This design was run with modified .lib files in place of the original ASAP7 PDK's. Gate delays, capacitances and power were changed (see the excerpt below), so these are not the results of the original ASAP7. The PDK's .lef, .gds and wire RC files are unchanged.

--- src/rtl/post_proc_pkg.sv ---
// Shared types for the post-processing stage: mode encoding, configuration
// record and the reset threshold helper.
// Ports: none (package).
package post_proc_pkg;

    // Field widths of the configuration record; they match the default
    // SHIFT_W / DATA_W of post_proc_pipe, and other builds cast to/from them.
    localparam int PP_SHIFT_W  = 4;
    localparam int PP_THRESH_W = 8;

    typedef enum logic [1:0] {
        PP_PASS   = 2'd0,
        PP_SHIFT  = 2'd1,
        PP_OFFSET = 2'd2,
        PP_THRESH = 2'd3
    } pp_mode_e;

    typedef struct packed {
        pp_mode_e                mode;
        logic [PP_SHIFT_W-1:0]   shift;
        logic [PP_THRESH_W-1:0]  thresh;
    } pp_cfg_t;

    // Quarter-scale threshold used after reset.
    function automatic logic [PP_THRESH_W-1:0] pp_default_thresh(input int data_w);
        return PP_THRESH_W'(1) << (data_w - 2);
    endfunction

endpackage

--- src/rtl/pp_channel.sv ---
// One colour channel of the post-processing datapath: S1 (shift/offset),
// S2 (clamp, threshold, saturation flag). Both stages advance on en.
// Ports: clk/reset/en, per-stage mode, shift, thresh, raw sample in,
// value (clamped pixel) and sat (sample left the output range) out.
module pp_channel
    import post_proc_pkg::*;
#(
    parameter int IN_W    = 12,
    parameter int DATA_W  = 8,
    parameter int SHIFT_W = 4
) (
    input  logic              clk,
    input  logic              reset,
    input  logic              en,
    input  pp_mode_e          s1_mode,
    input  logic [SHIFT_W-1:0] shift,
    input  pp_mode_e          s2_mode,
    input  logic [DATA_W-1:0] thresh,
    input  logic [IN_W-1:0]   raw,
    output logic [DATA_W-1:0] value,
    output logic              sat
);

    // One extra bit so the mid-scale offset can never overflow.
    localparam int V_W = IN_W + 1;
    localparam logic signed [V_W-1:0] MID = V_W'(2 ** (DATA_W - 1));
    localparam logic [DATA_W-1:0]     MAX = '1;

    logic signed [V_W-1:0] ext;
    logic signed [V_W-1:0] v_next;
    logic signed [V_W-1:0] v_q;
    logic                  neg;
    logic                  over;
    logic [DATA_W-1:0]     clamp;
    logic [DATA_W-1:0]     res_next;

    assign ext = {raw[IN_W-1], raw};

    // Arithmetic shift: large shift amounts collapse to 0 or -1, and -1
    // clamps to 0 in S2.
    always_comb begin
        v_next = ext;
        case (s1_mode)
            PP_SHIFT:  v_next = ext >>> shift;
            PP_OFFSET: v_next = ext + MID;
            default:   v_next = ext;
        endcase
    end

    // v_q is known non-negative when 'over' is evaluated, so any set bit
    // above the output width means it exceeds MAX.
    always_comb begin
        neg      = v_q[V_W-1];
        over     = !neg && (v_q[V_W-2:DATA_W] != '0);
        clamp    = neg ? '0 : (over ? MAX : v_q[DATA_W-1:0]);
        res_next = clamp;
        if (s2_mode == PP_THRESH) begin
            res_next = (clamp >= thresh) ? MAX : '0;
        end
    end

    always_ff @(posedge clk) begin
        if (reset) begin
            v_q   <= '0;
            value <= '0;
            sat   <= 1'b0;
        end else if (en) begin
            v_q   <= v_next;
            value <= res_next;
            sat   <= neg || over;
        end
    end

endmodule

--- src/rtl/post_proc_pipe.sv ---
// Post-processing stage: signed wide convolution results -> saturated
// unsigned pixels, 2-cycle latency, 1 pixel/cycle, stalls on i_ready.
// Ports: valid/ready pixel in (i_data, i_last) and out (o_data, o_last),
// shadowed config load (i_cfg_load/i_mode/i_shift/i_thresh, o_cfg_busy),
// per-frame saturation count (o_sat_count, o_sat_valid).
module post_proc_pipe
    import post_proc_pkg::*;
#(
    parameter int CHANNELS = 3,
    parameter int IN_W     = 12,
    parameter int DATA_W   = 8,
    parameter int SHIFT_W  = 4,
    parameter int CNT_W    = 24
) (
    input  logic                             i_clk,
    input  logic                             i_reset,
    input  logic                             i_valid,
    output logic                             o_ready,
    input  logic [CHANNELS-1:0][IN_W-1:0]    i_data,
    input  logic                             i_last,
    output logic                             o_valid,
    input  logic                             i_ready,
    output logic [CHANNELS-1:0][DATA_W-1:0]  o_data,
    output logic                             o_last,
    input  logic                             i_cfg_load,
    input  logic [1:0]                       i_mode,
    input  logic [SHIFT_W-1:0]               i_shift,
    input  logic [DATA_W-1:0]                i_thresh,
    output logic                             o_cfg_busy,
    output logic [CNT_W-1:0]                 o_sat_count,
    output logic                             o_sat_valid
);

    localparam pp_cfg_t CFG_RST = '{mode: PP_PASS, shift: '0,
                                    thresh: pp_default_thresh(DATA_W)};

    pp_cfg_t             active_cfg;
    pp_cfg_t             pend_cfg;
    logic                cfg_pending;
    logic                s1_valid;
    logic                s1_last;
    logic                s2_valid;
    logic                s2_last;
    logic                en;
    logic                accept;
    logic                apply;
    logic                xfer;
    logic [CHANNELS-1:0] sat_ch;
    logic                pixel_sat;
    logic [CNT_W-1:0]    sat_cnt;
    logic [CNT_W-1:0]    cnt_inc;

    assign en         = !s2_valid || i_ready;
    assign o_ready    = en && !cfg_pending;
    assign accept     = i_valid && o_ready;
    // Config swaps only once both stages are empty, so every in-flight
    // pixel finishes with the configuration it entered under.
    assign apply      = cfg_pending && !s1_valid && !s2_valid;
    assign xfer       = s2_valid && i_ready;
    assign pixel_sat  = |sat_ch;
    assign o_valid    = s2_valid;
    assign o_last     = s2_last;
    assign o_cfg_busy = cfg_pending;

    // Saturating increment: sticks at all-ones instead of wrapping.
    assign cnt_inc = (xfer && pixel_sat && (sat_cnt != '1)) ? sat_cnt + CNT_W'(1) : sat_cnt;

    for (genvar g = 0; g < CHANNELS; g++) begin : g_ch
        pp_channel #(
            .IN_W   (IN_W),
            .DATA_W (DATA_W),
            .SHIFT_W(SHIFT_W)
        ) u_ch (
            .clk    (i_clk),
            .reset  (i_reset),
            .en     (en),
            .s1_mode(active_cfg.mode),
            .shift  (SHIFT_W'(active_cfg.shift)),
            .s2_mode(active_cfg.mode),
            .thresh (DATA_W'(active_cfg.thresh)),
            .raw    (i_data[g]),
            .value  (o_data[g]),
            .sat    (sat_ch[g])
        );
    end

    always_ff @(posedge i_clk) begin
        if (i_reset) begin
            s1_valid    <= 1'b0;
            s1_last     <= 1'b0;
            s2_valid    <= 1'b0;
            s2_last     <= 1'b0;
            active_cfg  <= CFG_RST;
            pend_cfg    <= CFG_RST;
            cfg_pending <= 1'b0;
            sat_cnt     <= '0;
            o_sat_count <= '0;
            o_sat_valid <= 1'b0;
        end else begin
            if (en) begin
                s1_valid <= accept;
                s1_last  <= accept && i_last;
                s2_valid <= s1_valid;
                s2_last  <= s1_last;
            end

            // A load arriving in the apply cycle wins: it stays pending and
            // is applied on the following cycle.
            if (i_cfg_load) begin
                pend_cfg    <= '{mode: pp_mode_e'(i_mode),
                                 shift: PP_SHIFT_W'(i_shift),
                                 thresh: PP_THRESH_W'(i_thresh)};
                cfg_pending <= 1'b1;
            end else if (apply) begin
                cfg_pending <= 1'b0;
            end
            if (apply) begin
                active_cfg <= pend_cfg;
            end

            o_sat_valid <= 1'b0;
            if (xfer && s2_last) begin
                o_sat_count <= cnt_inc;
                o_sat_valid <= 1'b1;
                sat_cnt     <= '0;
            end else begin
                sat_cnt <= cnt_inc;
            end
        end
    end

endmodule

--- config.mk ---
export PLATFORM = asap7
export DESIGN_NAME = post_proc_pipe
export DESIGN_NICKNAME = d
export VERILOG_FILES = /design/src/rtl/post_proc_pkg.sv /design/src/rtl/pp_channel.sv /design/src/rtl/post_proc_pipe.sv
export SDC_FILE = /design/constraint.sdc
export NUM_CORES = 1
export LEC_CHECK = 0
export BC_NLDM_LIB_FILES = /design/modified/asap7sc7p5t_AO_RVT_FF_nldm_211120.lib /design/modified/asap7sc7p5t_INVBUF_RVT_FF_nldm_220122.lib /design/modified/asap7sc7p5t_OA_RVT_FF_nldm_211120.lib /design/modified/asap7sc7p5t_SIMPLE_RVT_FF_nldm_211120.lib /design/modified/asap7sc7p5t_SEQ_RVT_FF_nldm_220123.lib
export BUFFER_PORTS_ARGS = -buffer_cell BUFx4_ASAP7_75t_R
export CORE_AREA = 0.8 0.8 16.2 20.2
export CORNER = BC
export DETAILED_ROUTE_END_ITERATION = 10
export DIE_AREA = 0 0 17 21
export PLACE_DENSITY = 0.65
export SYNTH_ARGS = -nofsm -noshare
export SYNTH_HDL_FRONTEND = slang
export SYNTH_SLANG_ARGS = --single-unit
--- constraint.sdc ---
# times in ps, capacitances in fF
create_clock -name i_clk -period 294 [get_ports i_clk]
set_input_delay 14.7 -clock i_clk [delete_from_list [all_inputs] [get_ports i_clk]]
set_output_delay 14.7 -clock i_clk [all_outputs]
set_load 2 [all_outputs]
--- asap7_excerpts/config.mk ---
# Excerpt of asap7/config.mk
# A value set with ?= is a default, which the design's own settings replace.
export DONT_USE_CELLS          = *x1p*_ASAP7* *xp*_ASAP7*
export DONT_USE_CELLS          += SDF* ICG*
export MIN_ROUTING_LAYER       ?= M2
export MIN_CLK_ROUTING_LAYER   ?= M4
export MAX_ROUTING_LAYER       ?= M7
--- asap7_excerpts/tech.lef ---
# Excerpt of asap7/lef/asap7_tech_1x_201209.lef
LAYER M1
  TYPE ROUTING ;
  DIRECTION VERTICAL ;
  PITCH 0.036 ;
  WIDTH 0.018 ;
END M1
LAYER M2
  TYPE ROUTING ;
  DIRECTION HORIZONTAL ;
  WIDTH 0.018 ;
  PITCH 0.045 0.036 ;
END M2
LAYER M3
  TYPE ROUTING ;
  DIRECTION VERTICAL ;
  PITCH 0.036 ;
  WIDTH 0.018 ;
END M3
LAYER M4
  TYPE ROUTING ;
  DIRECTION HORIZONTAL ;
  PITCH 0.048 ;
  WIDTH 0.024 ;
END M4
LAYER M5
  TYPE ROUTING ;
  DIRECTION VERTICAL ;
  PITCH 0.048 ;
  WIDTH 0.024 ;
END M5
LAYER M6
  TYPE ROUTING ;
  DIRECTION HORIZONTAL ;
  PITCH 0.064 ;
  WIDTH 0.032 ;
END M6
LAYER M7
  TYPE ROUTING ;
  DIRECTION VERTICAL ;
  PITCH 0.064 ;
  WIDTH 0.032 ;
  TYPE ROUTING ;
  DIRECTION VERTICAL ;
END M7
# Excerpt of asap7/lef/asap7sc7p5t_28_R_1x_220121a.lef
SITE asap7sc7p5t
  CLASS CORE ;
  SIZE 0.054 BY 0.270 ;
END asap7sc7p5t
--- asap7_excerpts/setRC.tcl ---
# Excerpt of asap7/setRC.tcl
# Resistance in kohm and capacitance in fF, per um of wire. Final timing uses extracted values instead.
set_layer_rc -layer M2 -resistance 4.62311E-02 -capacitance 1.84542E-01
set_layer_rc -layer M3 -resistance 3.63251E-02 -capacitance 1.53955E-01
set_layer_rc -layer M4 -resistance 2.03083E-02 -capacitance 1.89434E-01
set_layer_rc -layer M5 -resistance 1.93005E-02 -capacitance 1.71593E-01
set_layer_rc -layer M6 -resistance 1.18619E-02 -capacitance 1.76146E-01
set_layer_rc -layer M7 -resistance 1.25311E-02 -capacitance 1.47030E-01
set_wire_rc -signal -resistance 3.23151E-02 -capacitance 1.73323E-01
set_wire_rc -clock -resistance 5.13971E-02 -capacitance 1.44549E-01
--- asap7_excerpts/modified/cells.lib ---
/* modified .lib (not the original values) */
/* Excerpt of the modified library that the flow read. Cells: for some kinds of gate, the type with
   the most instances after synthesis of run 1. It also covers part of the worst setup path after
   layout of run 1. Delay tables are given for some arcs of that path, cut to the rows and columns
   near its slews and loads. Where several tables fit an arc's edges, the slowest sets its delay;
   tables that set no delay on this path are left out. Further tables are examples, with their first
   few index points only. Units and nominal conditions, the same in each file, are given once.
   Everything else is left out. */
/* /design/modified/asap7sc7p5t_AO_RVT_FF_nldm_211120.lib (modified) */
library (asap7sc7p5t_AO_RVT_FF_nldm_211120) {
  delay_model : table_lookup;
  capacitive_load_unit (1,ff);
  leakage_power_unit : "1pW";
  time_unit : "1ps";
  voltage_unit : "1V";
  nom_voltage : 0.77;
  lu_table_template (delay_template_7x7_x1) {
    variable_1 : input_net_transition;
    variable_2 : total_output_net_capacitance;
  }
  power_lut_template (power_template_7x7_x1) {
    variable_1 : input_transition_time;
    variable_2 : total_output_net_capacitance;
  }
  cell (AO21x1_ASAP7_75t_R) {
    area : 0.08748;
    leakage_power () {
      value : 53.3098;
    }
    pin (Y) {
      direction : output;
      function : "(A1 * A2) + (B)";
      max_capacitance : 46.08;
      internal_power () {
        related_pin : "B";
        when : "(!A1 * !A2)";
        rise_power (power_template_7x7_x1) {
          index_1 ("5, 10");
          index_2 ("0.72, 1.44");
          values ( \
            "0.239161, 0.250412", \
            "0.227677, 0.236936" \
          );
        }
      }
    }
    pin (A1) {
      direction : input;
      capacitance : 0.607608;
      rise_capacitance : 0.607608;
      fall_capacitance : 0.599365;
    }
    pin (A2) {
      direction : input;
      capacitance : 0.62149;
      rise_capacitance : 0.62149;
      fall_capacitance : 0.621321;
    }
    pin (B) {
      direction : input;
      capacitance : 0.621774;
      rise_capacitance : 0.614282;
      fall_capacitance : 0.621774;
    }
  }
  cell (AOI211x1_ASAP7_75t_R) {
    area : 0.17496;
    pin (Y) {
      direction : output;
      function : "(!A1 * !B * !C) + (!A2 * !B * !C)";
      max_capacitance : 46.08;
      timing () {
        related_pin : "B";
        timing_sense : negative_unate;
        timing_type : combinational;
        when : "(!A1 * A2 * !C)";
        cell_rise (delay_template_7x7_x1) {
          index_1 ("5, 10");
          index_2 ("0.72, 1.44");
          values ( \
            "5.32595, 6.91951", \
            "5.97656, 7.5794" \
          );
        }
      }
    }
    pin (A1) {
      direction : input;
      capacitance : 0.897455;
      rise_capacitance : 0.888958;
      fall_capacitance : 0.897455;
    }
    pin (A2) {
      direction : input;
      capacitance : 0.97706;
      rise_capacitance : 0.961563;
      fall_capacitance : 0.97706;
    }
    pin (B) {
      direction : input;
      capacitance : 0.955572;
      rise_capacitance : 0.939587;
      fall_capacitance : 0.955572;
    }
    pin (C) {
      direction : input;
      capacitance : 1.03849;
      rise_capacitance : 1.03849;
      fall_capacitance : 1.03687;
    }
  }
}
/* /design/modified/asap7sc7p5t_INVBUF_RVT_FF_nldm_220122.lib (modified) */
library (asap7sc7p5t_INVBUF_RVT_FF_nldm_211120) {
  lu_table_template (delay_template_7x7_x1) {
    variable_1 : input_net_transition;
    variable_2 : total_output_net_capacitance;
  }
  cell (BUFx2_ASAP7_75t_R) {
    area : 0.0729;
    leakage_power () {
      value : 56.5361;
    }
    pin (Y) {
      direction : output;
      function : "A";
      max_capacitance : 92.16;
    }
    pin (A) {
      direction : input;
      capacitance : 0.594353;
      rise_capacitance : 0.594353;
      fall_capacitance : 0.594007;
    }
  }
  cell (BUFx3_ASAP7_75t_R) {
    area : 0.08748;
    pin (Y) {
      direction : output;
      function : "A";
      max_capacitance : 92.16;
      timing () {
        related_pin : "A";
        timing_sense : positive_unate;
        timing_type : combinational;
        cell_rise (delay_template_7x7_x1) {
          index_1 ("5, 10");
          index_2 ("11.52, 23.04, 46.08");
          values ( \
            "15.2531, 22.5537, 37.0327", \
            "16.3098, 23.6114, 38.0882" \
          );
        }
      }
    }
    pin (A) {
      direction : input;
      capacitance : 0.714318;
      rise_capacitance : 0.714167;
      fall_capacitance : 0.714318;
    }
  }
  cell (INVx1_ASAP7_75t_R) {
    area : 0.04374;
    leakage_power () {
      value : 13.3726;
    }
    pin (Y) {
      direction : output;
      function : "!A";
      max_capacitance : 46.08;
      timing () {
        related_pin : "A";
        timing_sense : negative_unate;
        timing_type : combinational;
        cell_fall (delay_template_7x7_x1) {
          index_1 ("40, 80");
          index_2 ("11.52, 23.04, 46.08");
          values ( \
            "39.2706, 64.7729, 115.705", \
            "50.9136, 76.912, 128.32" \
          );
        }
      }
    }
    pin (A) {
      direction : input;
      capacitance : 0.861482;
      rise_capacitance : 0.861434;
      fall_capacitance : 0.861482;
    }
  }
}
/* /design/modified/asap7sc7p5t_OA_RVT_FF_nldm_211120.lib (modified) */
library (asap7sc7p5t_OA_RVT_FF_nldm_211120) {
  lu_table_template (delay_template_7x7_x1) {
    variable_1 : input_net_transition;
    variable_2 : total_output_net_capacitance;
  }
  power_lut_template (power_template_7x7_x1) {
    variable_1 : input_transition_time;
    variable_2 : total_output_net_capacitance;
  }
  cell (OA211x2_ASAP7_75t_R) {
    area : 0.11664;
    leakage_power () {
      value : 81.3038;
    }
    pin (Y) {
      direction : output;
      function : "(A1 * B * C) + (A2 * B * C)";
      max_capacitance : 92.16;
      timing () {
        related_pin : "C";
        timing_sense : positive_unate;
        timing_type : combinational;
        when : "(A1 * A2 * B)";
        cell_fall (delay_template_7x7_x1) {
          index_1 ("40, 80, 160");
          index_2 ("1.44, 2.88");
          values ( \
            "22.2562, 23.9232", \
            "29.1298, 30.9035", \
            "39.1084, 41.0597" \
          );
        }
      }
      internal_power () {
        related_pin : "C";
        when : "(!A1 * A2 * B)";
        rise_power (power_template_7x7_x1) {
          index_1 ("5, 10, 20");
          index_2 ("1.44, 2.88");
          values ( \
            "0.3749, 0.384701", \
            "0.371423, 0.380892", \
            "0.367108, 0.375108" \
          );
        }
      }
    }
    pin (A1) {
      direction : input;
      capacitance : 0.589871;
      rise_capacitance : 0.584937;
      fall_capacitance : 0.589871;
    }
    pin (A2) {
      direction : input;
      capacitance : 0.621757;
      rise_capacitance : 0.621373;
      fall_capacitance : 0.621757;
    }
    pin (B) {
      direction : input;
      capacitance : 0.476349;
      rise_capacitance : 0.476349;
      fall_capacitance : 0.469017;
    }
    pin (C) {
      direction : input;
      capacitance : 0.487514;
      rise_capacitance : 0.487514;
      fall_capacitance : 0.478665;
    }
  }
}
/* /design/modified/asap7sc7p5t_SIMPLE_RVT_FF_nldm_211120.lib (modified) */
library (asap7sc7p5t_SIMPLE_RVT_FF_nldm_250407) {
  lu_table_template (delay_template_7x7) {
    variable_1 : input_net_transition;
    variable_2 : total_output_net_capacitance;
  }
  cell (AND2x2_ASAP7_75t_R) {
    area : 0.08748;
    cell_leakage_power : 55.7476;
    leakage_power () {
      value : 55.7476;
    }
    pin (Y) {
      direction : output;
      function : "(A * B)";
      max_capacitance : 92.16;
      timing () {
        related_pin : "A";
        timing_sense : positive_unate;
        timing_type : combinational;
        cell_rise (delay_template_7x7) {
          index_1 ("5, 10, 20");
          index_2 ("1.44, 2.88");
          values ( \
            "10.9948, 12.8775", \
            "11.7287, 13.6096", \
            "13.0384, 14.9293" \
          );
        }
      }
    }
    pin (A) {
      direction : input;
      capacitance : 0.520285;
      rise_capacitance : 0.520285;
      fall_capacitance : 0.509897;
    }
    pin (B) {
      direction : input;
      capacitance : 0.53085;
      rise_capacitance : 0.530048;
      fall_capacitance : 0.53085;
    }
  }
  cell (MAJx2_ASAP7_75t_R) {
    area : 0.13122;
    cell_leakage_power : 66.1915;
    leakage_power () {
      value : 66.1915;
    }
    pin (Y) {
      direction : output;
      function : "(A * B) + (A * C) + (B * C)";
      max_capacitance : 92.16;
      timing () {
        related_pin : "A";
        timing_sense : positive_unate;
        timing_type : combinational;
        cell_rise (delay_template_7x7) {
          index_1 ("5, 10");
          index_2 ("1.44, 2.88");
          values ( \
            "15.0712, 17.4029", \
            "16.3811, 18.7092" \
          );
        }
      }
    }
    pin (A) {
      direction : input;
      capacitance : 0.613883;
      rise_capacitance : 0.613883;
      fall_capacitance : 0.613598;
    }
    pin (B) {
      direction : input;
      capacitance : 1.16315;
      rise_capacitance : 1.15287;
      fall_capacitance : 1.16315;
    }
    pin (C) {
      direction : input;
      capacitance : 1.00167;
      rise_capacitance : 0.999294;
      fall_capacitance : 1.00167;
    }
  }
  cell (NAND2x1_ASAP7_75t_R) {
    area : 0.08748;
    cell_leakage_power : 39.4323;
    leakage_power () {
      value : 39.4323;
    }
    pin (Y) {
      direction : output;
      function : "(!A) + (!B)";
      max_capacitance : 46.08;
      timing () {
        related_pin : "A";
        timing_sense : negative_unate;
        timing_type : combinational;
        cell_rise (delay_template_7x7) {
          index_1 ("5, 10");
          index_2 ("0.72, 1.44");
          values ( \
            "5.42846, 6.83004", \
            "6.57579, 7.98574" \
          );
        }
      }
    }
    pin (A) {
      direction : input;
      capacitance : 1.06819;
      rise_capacitance : 1.06819;
      fall_capacitance : 1.03486;
    }
    pin (B) {
      direction : input;
      capacitance : 1.06974;
      rise_capacitance : 1.06815;
      fall_capacitance : 1.06974;
    }
  }
  cell (NOR2x1_ASAP7_75t_R) {
    area : 0.08748;
    cell_leakage_power : 22.4777;
    leakage_power () {
      value : 22.4777;
    }
    pin (Y) {
      direction : output;
      function : "(!A * !B)";
      max_capacitance : 46.08;
      timing () {
        related_pin : "A";
        timing_sense : negative_unate;
        timing_type : combinational;
        cell_rise (delay_template_7x7) {
          index_1 ("5, 10");
          index_2 ("0.72, 1.44");
          values ( \
            "4.11866, 5.26536", \
            "4.85846, 6.04176" \
          );
        }
      }
    }
    pin (A) {
      direction : input;
      capacitance : 0.947813;
      rise_capacitance : 0.915893;
      fall_capacitance : 0.947813;
    }
    pin (B) {
      direction : input;
      capacitance : 0.960645;
      rise_capacitance : 0.960645;
      fall_capacitance : 0.95894;
    }
  }
  cell (OR3x1_ASAP7_75t_R) {
    area : 0.08748;
    cell_leakage_power : 35.6753;
    leakage_power () {
      value : 35.6753;
    }
    pin (Y) {
      direction : output;
      function : "(A) + (B) + (C)";
      max_capacitance : 46.08;
      timing () {
        related_pin : "C";
        timing_sense : positive_unate;
        timing_type : combinational;
        cell_fall (delay_template_7x7) {
          index_1 ("5, 10");
          index_2 ("0.72, 1.44");
          values ( \
            "15.0086, 16.9596", \
            "15.6807, 17.6309" \
          );
        }
      }
    }
    pin (A) {
      direction : input;
      capacitance : 0.85634;
      rise_capacitance : 0.85634;
      fall_capacitance : 0.854732;
    }
    pin (B) {
      direction : input;
      capacitance : 0.803275;
      rise_capacitance : 0.787913;
      fall_capacitance : 0.803275;
    }
    pin (C) {
      direction : input;
      capacitance : 0.846611;
      rise_capacitance : 0.829444;
      fall_capacitance : 0.846611;
    }
  }
  cell (XNOR2x2_ASAP7_75t_R) {
    area : 0.16038;
    cell_leakage_power : 71.0079;
    leakage_power () {
      value : 71.0079;
    }
    pin (Y) {
      direction : output;
      function : "(A * B) + (!A * !B)";
      max_capacitance : 92.16;
      timing () {
        related_pin : "A";
        timing_sense : non_unate;
        timing_type : combinational;
        cell_rise (delay_template_7x7) {
          index_1 ("5, 10, 20");
          index_2 ("1.44, 2.88");
          values ( \
            "16.5882, 18.4022", \
            "17.5126, 19.3308", \
            "19.1303, 20.9462" \
          );
        }
      }
    }
    pin (A) {
      direction : input;
      capacitance : 0.941549;
      rise_capacitance : 0.935972;
      fall_capacitance : 0.941549;
    }
    pin (B) {
      direction : input;
      capacitance : 0.882476;
      rise_capacitance : 0.882476;
      fall_capacitance : 0.798849;
    }
  }
}
/* /design/modified/asap7sc7p5t_SEQ_RVT_FF_nldm_220123.lib (modified) */
library (asap7sc7p5t_SEQ_RVT_FF_nldm_220123) {
  lu_table_template (delay_template_7x7) {
    variable_1 : input_net_transition;
    variable_2 : total_output_net_capacitance;
  }
  power_lut_template (passive_power_template_7x1) {
    variable_1 : input_transition_time;
  }
  cell (DFFHQNx1_ASAP7_75t_R) {
    area : 0.2916;
    leakage_power () {
      value : 103.982;
    }
    pin (QN) {
      direction : output;
      function : "IQN";
      max_capacitance : 46.08;
      timing () {
        related_pin : "CLK";
        timing_sense : non_unate;
        timing_type : rising_edge;
        cell_rise (delay_template_7x7) {
          index_1 ("5, 10, 20");
          index_2 ("0.72, 1.44");
          values ( \
            "20.928, 22.9934", \
            "21.9032, 23.944", \
            "23.4929, 25.5595" \
          );
        }
      }
    }
    pin (CLK) {
      direction : input;
      capacitance : 0.694273;
      rise_capacitance : 0.688207;
      fall_capacitance : 0.694273;
      internal_power () {
        when : "(!D * !QN)";
        fall_power (passive_power_template_7x1) {
          index_1 ("5, 10");
          values ( \
            "1.37958, 1.36845" \
          );
        }
      }
    }
    pin (D) {
      direction : input;
      capacitance : 0.826395;
      rise_capacitance : 0.826395;
      fall_capacitance : 0.82361;
    }
    ff (IQN,IQNN) {
      clocked_on : "CLK";
      next_state : "!D";
    }
  }
}
The following results are with the modified .lib, not the original.
# == Cells and area after synthesis of run 1, for the excerpt's cell types ==
# synth_cell_usage
lib_cell,count,area_um2
DFFHQNx1,148,43.157
AO21x1,113,9.885
INVx1,112,4.899
OA211x2,102,11.897
NAND2x1,96,8.398
BUFx2,85,6.196
NOR2x1,56,4.899
AND2x2,49,4.287
XNOR2x2,23,3.689
OR3x1,20,1.750
AOI211x1,11,1.925
MAJx2,2,0.262
types not in the excerpt (29),247,29.699
total,1064,130.943

# == Worst setup path after layout of run 1, arc by arc ==
# Extracted parasitics: loads include the wires, and delays are computed at the effective capacitance, not at the whole load.
# layout_launch
kind,register to register
launch_clock_arrival_ps,45.1
# layout_arcs
lib_cell,pins,edges,wire_delay_in_ps,in_slew_ps,output_load_fF,cell_delay_ps
DFFHQNx1,CLK to QN,rise to rise,0.0,10.8,0.75,22.1
BUFx3,A to Y,rise to rise,0.0,7.8,30.19,22.9
INVx1,A to Y,rise to fall,7.3,53.9,18.24,56.6
OA211x2,C to Y,fall to fall,3.4,98.6,2.21,32.3
OR3x1,C to Y,fall to fall,0.3,9.0,0.52,15.0
OA211x2,B to Y,fall to fall,0.0,5.7,0.64,13.8
OA211x2,A2 to Y,fall to fall,0.0,5.9,1.08,12.4
AOI211x1,B to Y,fall to rise,0.1,6.4,0.88,5.9
# layout_path_end
arrival_ps,237.4
required_ps,330.0
slack_ps,92.6

The following results are with the modified .lib, not the original.
==> results of run 1 <==
[synth_stat cells (all sizes together)]
cell,count
AO31,1
AOI21,33
OA22,5
AO222,1
OA21,39
AND5,6
XOR2,7
OR2,17
NAND3,1
AND3,18
AO32,23
XNOR2,24
AOI22,1
AOI221,1
AOI211,11
OR4,5
NAND2,96
AO211,1
OA211,102
MAJ,2
AO221,11
NOR2,56
NOR3,2
DFFHQN,148
OAI21,14
INV,112
AO22,8
AND4,11
AND2,49
OR3,23
AO21,113
OAI22,33
BUF,85
OA222,1
OA33,1
OR5,3
[cells by family after synthesis]
family                     count (synthesis)
AOI/OAI and AO/OA                        399
and+or+nand+nor                          287
buffers and inverters                    197
adders and majority gates                  2
DFF                                      148
xor gates and xnor gates                  31
[what timing repair did]
item	CTS	global route
hold buffers	66	13
setup buffers	0	0
endpoints found under the hold margin	50	13
[sequential cells by signal (all words and copies together), names as in the netlist, 3 cells and up]
signal	count
active_cfg	14
sat_cnt	24
g_ch.u_ch.v_q	39
g_ch.u_ch.sat	3
pend_cfg	14
g_ch.u_ch.value	24
o_sat_count	24
[worst min-delay path, delay by kind of cell]
kind	cells	cell delay [ps]
AO/OA/AOI/OAI	1	3
XOR/XNOR	1	13
buffers and inverters	2	20
[per-stage QoR]
step           hold WS (ps)  area (um2)
3_5_place_dp           21.4         141
3_3_place_gp           21.4         141
2_1_floorplan          15.3         131
6_report               1.91         153
4_1_cts              0.0541         152
5_1_grt               0.122         153
[path summary, 6_finish.rpt]
kind                            cells after the start                                  to  slack, ps                                from
worst max-delay path                                7    g_ch[2].u_ch.v_q[4]$_SDFFE_PP0P_         93          active_cfg[8]$_SDFFE_PP0P_
worst min-delay path                                4   g_ch[2].u_ch.v_q[11]$_SDFFE_PP0P_          2                          i_data[35]
worst min register to register                      1  g_ch[2].u_ch.value[1]$_SDFFE_PP0P_         21  g_ch[2].u_ch.value[1]$_SDFFE_PP0P_
worst max register to register                      7    g_ch[2].u_ch.v_q[4]$_SDFFE_PP0P_         93          active_cfg[8]$_SDFFE_PP0P_
[power by group]
group          switching [uW]  total, uW  internal, uW
clock network             412        985           573
registers                56.4       1620          1560
logic                     280        776           497
total                     749       3380          2630
[routing by layer]
layer	up-vias	global-route usage
M7	-	0
M6	0	0
M5	0	0.0249
M4	74	0.0238
M3	452	0.204
M2	5367	0.218
M1	4012	-
[layout make-up]
class                           count  area, um2  share of cell area
Multi-Input combinational cell    719       76.7               0.502
Inverter                          112       4.90              0.0321
Clock buffer                       22       4.86              0.0318
Sequential cell                   148       43.2               0.283
Tap cell                          142       4.14              0.0271
Timing Repair Buffer              197       17.7               0.116
Clock inverter                     10       1.22             0.00802
==> flow_summary_export.csv, run 1 <==
group,metric,value,unit
run_status,status,"completed",
clock_tree,htree_levels,4,
timing,fin_tns_setup,0,ps
die,floorplan.initialDensity,0.444,
clock_tree,clock_sinks,148,
detailed_routing,detail_route.wirelength.m2,1.13,mm
timing,period_minus_slack,201,ps
timing,fmax,4970,MHz
critical_path,cp_top_family,"buffers and inverters",
cells_and_area,drive_above_1_share,0.399,
die,die_x,17,um
synth,yosys.area_share.xor_xnor,0.0381,
pwr,peakVddDrop,6.32,mV
placement,place_ws,99.3,ps
clock_tree,cts_inserted_buffers,17,
critical_path,crit_required,330,ps
job,drv.max_cap_violation_count,0,
critical_path,crit_path_max_incr_delay,57,ps
critical_path,critical_path_arrival,237,ps
placement,routabilityCongestion,0.544,
synth,synth_top_cell_by_area,"DFFHQNx1",
die,num_io_pins,109,
die,die_footprint,357,um2
critical_path,sort_of_element_at_the_start_of_the_critical_path,"register",
detailed_routing,detailedRoute.firstIterationViolations,299,
clock_tree,worst_setup_hold_path_clk_slew,11,ps
synth,ys_types,41,
global_route,first_global_vias,9071,
critical_path,cp_num_buf_inv,2,
timing,worst_slew_pin_slew,135,ps
timing,slew_headroom,0.579,
global_route,grt_pass1_wl,4.47,mm
synth,most_area_consuming_cells_after_synthesis,"DFFHQNx1, OA211x2, AO21x1",
global_route,globalRoute.totalOverflow,0,
timing,setup-violations-final,0,
detailed_routing,highest_layer,"M5",
clock_tree,clk_latency,45,ps
die,core_area,295,um2
critical_path,setup.worst_path.class,"reg2reg",
clock_tree,tritoncts,"built",
detailed_routing,route.detailed.wl_per_inst,2.11,um
synth,synth.net_count,1120,
global_route,maximum_number_of_pins_on_one_net_before_global_route_repair,82,
cells_and_area,most-common-layout-cells,"DFFHQNx1, AO21x1, INVx1, BUFx4, OA211x2",
cells_and_area,count_of_placed_standard_cells_in_the_final_layout_fillers_left_out,1350,
clock_tree,cts-root-to-sink-buffers,2,
synth,syn-mean-instance-area,0.123,um2
synth,post_synth_fa_ha_maj_area_fraction,0.00200,
synth,synth_comb_area_leader,"compound AO/OA/AOI/OAI gates",
die,vertical_extent_of_the_die,21,um
timing,rsz_0062_raised_after_global_routing,"false",
synth,ys_ff_latch,148,
cells_and_area,final_net_count,1251,
clock_tree,ctsRootBufferMaster,"BUFx4",
synth,synth_warnings,1,
placement,detailedPlacementHpwl,2.12,mm
timing,hold_viol_final,0,
detailed_routing,post-route-drc-count,0,
cells_and_area,fin_util,0.518,
timing,fin_skew,4.04,ps
detailed_routing,route.vias.total,9905,
clock_tree,cts_resized,0,
placement,place.port_buffers,108,
detailed_routing,routed_wirelength,2.85,mm
synth,post_synth_instance_area,131,um2
cells_and_area,areaGrowthSynthToFinish,16.6,%
pwr,powerDensity,22100,nW/um2
detailed_routing,wl_m3,1.44,mm
critical_path,critical-path-slowest-cell,"INVx1",
pwr,p_total,3380,uW
cells_and_area,num-fill-cells,1596,
placement,numPlacedInstances,1239,
detailed_routing,total_iterations_of_the_first_detailed_routing_run,4,
synth,synth_largest_type_area_fraction,0.330,
global_route,grt.total_usage,0.0972,
pwr,p_leak,0.0597,uW
synth,syn_inst,1064,
cells_and_area,most_common_cell_after_layout_fill_and_taps_aside,"DFFHQNx1",
cells_and_area,antenna_cells_inserted,0,
timing,timing.final.crit_share,0.685,
worst_hold_path,hold_path_class,"in2reg",
timing,slew_violations,0,
synth,synth_compound_area_frac,0.347,
timing,fin_ws,92.6,ps
detailed_routing,post_drt_via_cell_ratio,7.34,
critical_path,worstPathCellList,"BUFx3 > INVx1 > OA211x2 > OR3x1 > OA211x2 > OA211x2 > AOI211x1",
critical_path,endpoint_kind,"register",
detailed_routing,ant_nets,0,
synth,sequential_element_share_of_the_synthesized_area,0.330,
critical_path,worstPathMaxFanout,40,
critical_path,critical_path.most_common_cell,"OA211x2",
synth,post_synth_and_or_nand_nor_area_fraction,0.199,
die,number_of_standard_cell_rows_in_the_floorplan,71,
detailed_routing,wl_m4,204,um
Power figures use the tool's default switching activity.
==> run 2: changes to the inputs <==
ABC_AREA = 1   (was default)
CORE_AREA = 0.8 0.8 16.5 20.6   (was 0.8 0.8 16.2 20.2)
DIE_AREA = 0 0 17.3 21.4   (was 0 0 17 21)
clock period = 210 ps   (was 294 ps; I/O delays follow)
The following results are with the modified .lib, not the original.
==> run 2 against run 1 <==
Net effect:
- die area is 3.7% higher
- combinational power up 52%
- critical endpoint is now g_ch[2].u_ch.v_q[0]$_SDFFE_PP0P_
- first-iteration DRC count is 57% lower
- sequential share of layout area down 2.2 points
- sequential power grew 40%
- via count is 1.2% higher
==> flow_summary_export.csv, run 2 <==
group,metric,value,unit
run_status,status,"completed",
critical_path,critical-path-slowest-cell,"DFFHQNx1",
detailed_routing,total_iterations_of_the_first_detailed_routing_run,3,
global_route,grt.total_usage,0.0940,
critical_path,setup.worst_path.class,"reg2reg",
timing,setup-violations-final,0,
clock_tree,cts_inserted_buffers,17,
clock_tree,worst_setup_hold_path_clk_slew,11,ps
global_route,maximum_number_of_pins_on_one_net_before_global_route_repair,69,
synth,sequential_element_share_of_the_synthesized_area,0.316,
clock_tree,clk_latency,47,ps
critical_path,sort_of_element_at_the_start_of_the_critical_path,"register",
synth,most_area_consuming_cells_after_synthesis,"DFFHQNx1, AOI21x1, AO21x1",
clock_tree,ctsRootBufferMaster,"BUFx4",
pwr,p_leak,0.0601,uW
detailed_routing,detailedRoute.firstIterationViolations,130,
detailed_routing,ant_nets,0,
worst_hold_path,hold_path_class,"in2reg",
global_route,grt_pass1_wl,4.56,mm
job,drv.max_cap_violation_count,0,
detailed_routing,route.detailed.wl_per_inst,1.80,um
synth,synth_top_cell_by_area,"DFFHQNx1",
timing,fmax,6150,MHz
pwr,peakVddDrop,9.90,mV
detailed_routing,post-route-drc-count,0,
synth,top_cells_by_count_synth,"AO21x1, DFFHQNx1, NOR2x1",
placement,routabilityCongestion,0.527,
global_route,globalRoute.totalOverflow,0,
critical_path,critical_path.most_common_cell,"AOI21x1",
die,die_footprint,370,um2
clock_tree,tritoncts,"built",
timing,period_minus_slack,163,ps
timing,worst_slew_pin_slew,162,ps
cells_and_area,largest_register_ffs,39,
synth,syn_inst,1147,
worst_hold_path,holdPathStages,6,
clock_tree,post-cts-setup-buffer-count,0,
timing,slew_headroom,0.494,
critical_path,endpoint_kind,"register",
synth,synth_largest_type_area_fraction,0.316,
critical_path,timing.critical_path.depth,8,
placement,detailedPlacementHpwl,2.11,mm
die,floorplan.initialDensity,0.443,
die,number_of_standard_cell_rows_in_the_floorplan,73,
detailed_routing,route.vias.total,10022,
detailed_routing,post_drt_via_cell_ratio,6.57,
timing,fin_tns_setup,0,ps
placement,dpl-instance-area,149,um2
cells_and_area,antenna_cells_inserted,0,
clock_tree,clock_sinks,148,
critical_path,critical_path_arrival,199,ps
synth,ys.flop_type,"DFFHQNx1",
synth,syn-mean-instance-area,0.119,um2
synth,synth.net_count,1203,
die,die_x,17.3,um
cells_and_area,areaGrowthSynthToFinish,21.2,%
cells_and_area,most_common_cell_after_layout_fill_and_taps_aside,"AO21x1",
cells_and_area,stdcell_area,166,um2
timing,hold_viol_final,0,
critical_path,crit_path_max_incr_delay,41,ps
timing,timing.final.crit_share,0.774,
die,vertical_extent_of_the_die,21.4,um
timing,rsz_0062_raised_after_global_routing,"false",
pwr,powerDensity,29200,nW/um2
critical_path,worstPathCellList,"INVx1 > NOR2x1 > INVx2 > OAI21x1 > AOI21x1 > AO21x1 > BUFx2 > AOI21x1",
synth,synthMostInstantiatedCell,"AO21x1",
timing,slew_violations,0,
cells_and_area,top_register,"g_ch.u_ch.v_q",
clock_tree,htree_levels,4,
synth,post_synth_instance_area,137,um2
global_route,first_global_vias,9610,
detailed_routing,routed_wirelength,2.75,mm
cells_and_area,drive_above_1_share,0.327,
critical_path,cp_top_family,"buffers and inverters",
critical_path,crit_required,246,ps
critical_path,worstPathMaxFanout,13,
synth,synthArstFlopShare,0,
critical_path,cp_num_buf_inv,3,
synth,ys_ff_latch,148,
synth,synth_warnings,1,
die,core_area,309,um2
critical_path,rr_worst_depth,8,
die,num_io_pins,109,
cells_and_area,final_net_count,1423,
cells_and_area,most-common-layout-cells,"AO21x1, DFFHQNx1, BUFx2, NOR2x1, INVx1",
timing,fin_skew,4.79,ps
placement,place.port_buffers,108,
clock_tree,cts-root-to-sink-buffers,2,
synth,ys_types,34,
==> run 2: report_power, final <==
group | switching, uW | internal (uW) | leakage, uW | total (uW)
logic | 494 | 681 | 0.0402 | 1180
registers | 70.3 | 2190 | 0.0165 | 2260
clock network | 610 | 799 | 0.00341 | 1410
total | 1170 | 3670 | 0.0601 | 4850
==> run 2: worst paths after layout <==
kind | slack [ps] | endpoint | from
setup reg to reg | 47 | g_ch[2].u_ch.v_q[0]$_SDFFE_PP0P_ | active_cfg[11]$_SDFFE_PP0P_
hold / removal | 2 | g_ch[1].u_ch.v_q[1]$_SDFFE_PP0P_ | i_data[23]
setup / recovery | 47 | g_ch[2].u_ch.v_q[0]$_SDFFE_PP0P_ | active_cfg[11]$_SDFFE_PP0P_
hold reg to reg | 22 | o_sat_count[0]$_SDFFE_PP0P_ | o_sat_count[0]$_SDFFE_PP0P_
==> run 2: kinds of logic after synthesis <==
group                  Yosys count  synth area share
AO/OA/AOI/OAI                  468             0.376
AND/OR/NAND/NOR                294             0.203
buffers and inverters          224            0.0892
flip-flops                     148             0.316
XOR/XNOR                        13            0.0157
==> run 2: per-layer routing <==
| layer | wire, um | global-route usage | vias up | part of all wire |
|---|---|---|---|---|
| M1 | - | - | 4236 | - |
| M2 | 1080 | 0.205 | 5374 | 0.39 |
| M3 | 1470 | 0.206 | 343 | 0.53 |
| M4 | 147 | 0.0223 | 69 | 0.053 |
| M5 | 52 | 0.0187 | 0 | 0.019 |
| M6 | 0 | 0 | 0 | 0 |
| M7 | 0 | 0 | - | 0 |
==> run 2: timing repair <==
action                    CTS  global route
hold endpoints to repair   59             2
resized for setup           0             0
hold buffers              144             2
==> run 2: tightest hold or removal path, stage by stage <==
cell and delay (ps):
BUFx2 7, BUFx4 13, NAND2x1 9, AOI21x1 5
OAI21x1 5, AOI21x1 4
==> run 2: cell type report <==
cell class | count | area [um2]
repair buffers | 273 | 23.6
multi-input cells | 775 | 81.4
clock inverters | 12 | 1.90
flip-flops and latches | 148 | 43.2
inverters | 152 | 6.82
well taps | 146 | 4.26
fillers | 1700 | 143
clock buffers | 20 | 4.68
==> run 2: per-stage QoR <==
stage	std cells	util	power, uW	setup WS, ps	hold WS, ps
detailed placement	1348	0.481	3410	58.4	22.0
global placement	1348	0.481	3410	60.9	22.0
CTS	1524	0.536	4860	51.5	0.199
global route	1526	0.537	4940	42.2	0.0210
floorplan	1147	-	3250	81.4	12.9
finish	1526	0.537	4850	47.4	2.27
==> run 3: changes to the inputs <==
PLACE_DENSITY = 0.67   (was 0.65)
clock period = 130 ps   (was 210 ps; I/O delays follow)
The following results are with the modified .lib, not the original.
==> run 3 against run 2 <==
Net effect:
- non-clock buffer count rose by 91
- sequential cell count did not move
- core utilization rose by 2.5 points
- routed wire length rose by 2.6%
- clock power rose by 48%
- largest power group unchanged
- sequential share of layout area fell by 1.2 points
- critical path depth rose by 1
==> flow_summary_export.csv, run 3 (synthesis gave the netlist of run 2 again) <==
group,metric,value,unit
placement,place.port_buffers,108,
timing,slew_headroom,0.722,
detailed_routing,post-route-drc-count,0,
clock_tree,clock_sinks,148,
timing,timing.final.crit_share,0.974,
critical_path,worstPathMaxFanout,8,
critical_path,crit_path_max_incr_delay,28,ps
die,number_of_standard_cell_rows_in_the_floorplan,73,
placement,place_ws,0.685,ps
cells_and_area,fin_util,0.562,
critical_path,setup.worst_path.class,"reg2reg",
clock_tree,clk_latency,47,ps
clock_tree,tritoncts,"built",
pwr,p_total,7740,uW
critical_path,critical_path_arrival,167,ps
timing,slew_violations,0,
global_route,grt.total_usage,0.0961,
run_status,status,"completed",
worst_hold_path,hold_path_class,"in2reg",
pwr,powerDensity,44600,nW/um2
cells_and_area,final_net_count,1514,
critical_path,critical-path-slowest-cell,"DFFHQNx1",
critical_path,critical_path.reg2reg.endpoint,"g_ch[2].u_ch.value[0]$_SDFFE_PP0P_",
placement,routabilityCongestion,0.533,
critical_path,cp_top_family,"compound AO/OA/AOI/OAI gates",
detailed_routing,wl_m4,149,um
detailed_routing,total_iterations_of_the_first_detailed_routing_run,3,
critical_path,sort_of_element_at_the_start_of_the_critical_path,"register",
die,die_x,17.3,um
critical_path,endpoint_kind,"register",
timing,hold_viol_final,0,
cells_and_area,top_register,"g_ch.u_ch.v_q",
timing,period_minus_slack,127,ps
clock_tree,ctsRootBufferMaster,"BUFx4",
cells_and_area,largest_register_ffs,39,
die,core_area,309,um2
cells_and_area,count_of_placed_standard_cells_in_the_final_layout_fillers_left_out,1616,
detailed_routing,detail_route.wirelength.m2,1.09,mm
clock_tree,cts-root-to-sink-buffers,2,
detailed_routing,wl_m3,1.52,mm
die,floorplan.initialDensity,0.443,
detailed_routing,post_drt_via_cell_ratio,6.38,
cells_and_area,areaGrowthSynthToFinish,26.9,%
detailed_routing,detailedRoute.firstIterationViolations,144,
critical_path,worstPathCellList,"NAND2x2 > NOR2x2 > AOI21x1 > XOR2x2 > NOR2x1 > INVx1 > OAI21x1 > OAI21x1 > AOI21x1",
cells_and_area,antenna_cells_inserted,0,
clock_tree,worst_setup_hold_path_clk_slew,10,ps
detailed_routing,route.detailed.wl_per_inst,1.75,um
pwr,p_leak,0.0668,uW
global_route,globalRoute.totalOverflow,0,
job,drv.max_cap_violation_count,0,
detailed_routing,ant_nets,0,
cells_and_area,most-common-layout-cells,"BUFx2, AO21x1, DFFHQNx1, NOR2x1, INVx1",
critical_path,cp_num_buf_inv,1,
detailed_routing,route.vias.total,10307,
worst_hold_path,holdPathStages,6,
global_route,maximum_number_of_pins_on_one_net_before_global_route_repair,44,
placement,numPlacedInstances,1405,
timing,fmax,7900,MHz
timing,rsz_0062_raised_after_global_routing,"true",
pwr,peakVddDrop,17.7,mV
clock_tree,cts_inserted_buffers,17,
placement,detailedPlacementHpwl,2.17,mm
critical_path,rr_worst_depth,9,
critical_path,reg2reg_from,"g_ch[2].u_ch.v_q[9]$_SDFFE_PP0P_",
clock_tree,htree_levels,4,
worst_hold_path,hold_path_startpoint,"i_data[22]",
cells_and_area,most_common_cell_after_layout_fill_and_taps_aside,"BUFx2",
critical_path,reg2reg_setup_slack,3,ps
cells_and_area,drive_above_1_share,0.371,
global_route,grt_pass1_wl,4.68,mm
worst_hold_path,holdPathEnd,"g_ch[1].u_ch.v_q[12]$_SDFFE_PP0P_",
critical_path,timing.critical_path.depth,9,
die,die_footprint,370,um2
timing,fin_ws,3.42,ps
critical_path,crit_required,170,ps
die,vertical_extent_of_the_die,21.4,um
global_route,first_global_vias,9976,
timing,worst_slew_pin_slew,88.9,ps
die,num_io_pins,109,
timing,setup-violations-final,0,
detailed_routing,routed_wirelength,2.82,mm
timing,fin_skew,4.88,ps
## run 3: cell count changes in the layout (fill, tap and decap cells not counted), sizes merged
cell	previous run	this run
CKINVDC	3	1
BUF	293	385
## run 3: worst max-delay path by stage
stage | from | end | slack (ps)
final | g_ch[2].u_ch.v_q[9]$_SDFFE_PP0P_ | g_ch[2].u_ch.value[0]$_SDFFE_PP0P_ | 3
after global routing | active_cfg[12]$_SDFFE_PP0P_ | g_ch[0].u_ch.v_q[11]$_SDFFE_PP0P_ | -1
after CTS | sat_cnt[4]$_SDFF_PP0_ | o_sat_count[6]$_SDFFE_PP0P_ | 1
after detailed placement | active_cfg[12]$_SDFFE_PP0P_ | g_ch[1].u_ch.v_q[7]$_SDFFE_PP0P_ | 0.7
after global placement | active_cfg[12]$_SDFFE_PP0P_ | g_ch[1].u_ch.v_q[7]$_SDFFE_PP0P_ | 1
after floorplan | sat_cnt[2]$_SDFF_PP0_ | o_sat_count[6]$_SDFFE_PP0P_ | 1
## run 3: tightest hold or removal path: cells and delay by family
family	cells	cell delay, ps
AO/OA/AOI/OAI	2	10
AND/OR/NAND/NOR	1	7
buffers and inverters	3	28
## run 3: cell type report
class,instances,area [um2]
clock buffer,21,4.56
clock inverter,10,1.11
fill,1708,135
inverter,152,6.85
multi-input combinational,775,81.5
sequential,148,43.2
tap,146,4.26
timing repair buffer,364,32.1
## run 3: stage by stage
step	TNS (ps)	instance area (um2)	hold WS (ps)
3_5_place_dp	0	154	20.9
5_1_grt	-2.30	174	0.189
6_report	0	174	1.99
4_1_cts	0	173	0.0149
2_1_floorplan	0	137	8.87
3_3_place_gp	0	154	20.9
## run 3: layer usage
metal / part of all wire / up-vias / track usage
M1: - / 4419 / -
M2: 0.39 / 5494 / 0.208
M3: 0.54 / 326 / 0.213
M4: 0.053 / 68 / 0.0204
M5: 0.021 / 0 / 0.0222
M6: 0 / 0 / 0
M7: 0 / - / 0
## run 3: what timing repair did
item | CTS | global route
resized for setup | 1 | 4
hold endpoints to repair | 86 | 0
hold buffers | 172 | 0
endpoints found under the setup margin | 2 | 31
pin swaps | 0 | 7
setup buffers | 1 | 7
## run 3: report_power, final
part / switching, uW / internal (uW)
clock network: 886 / 1200
logic: 829 / 1170
registers: 102 / 3540
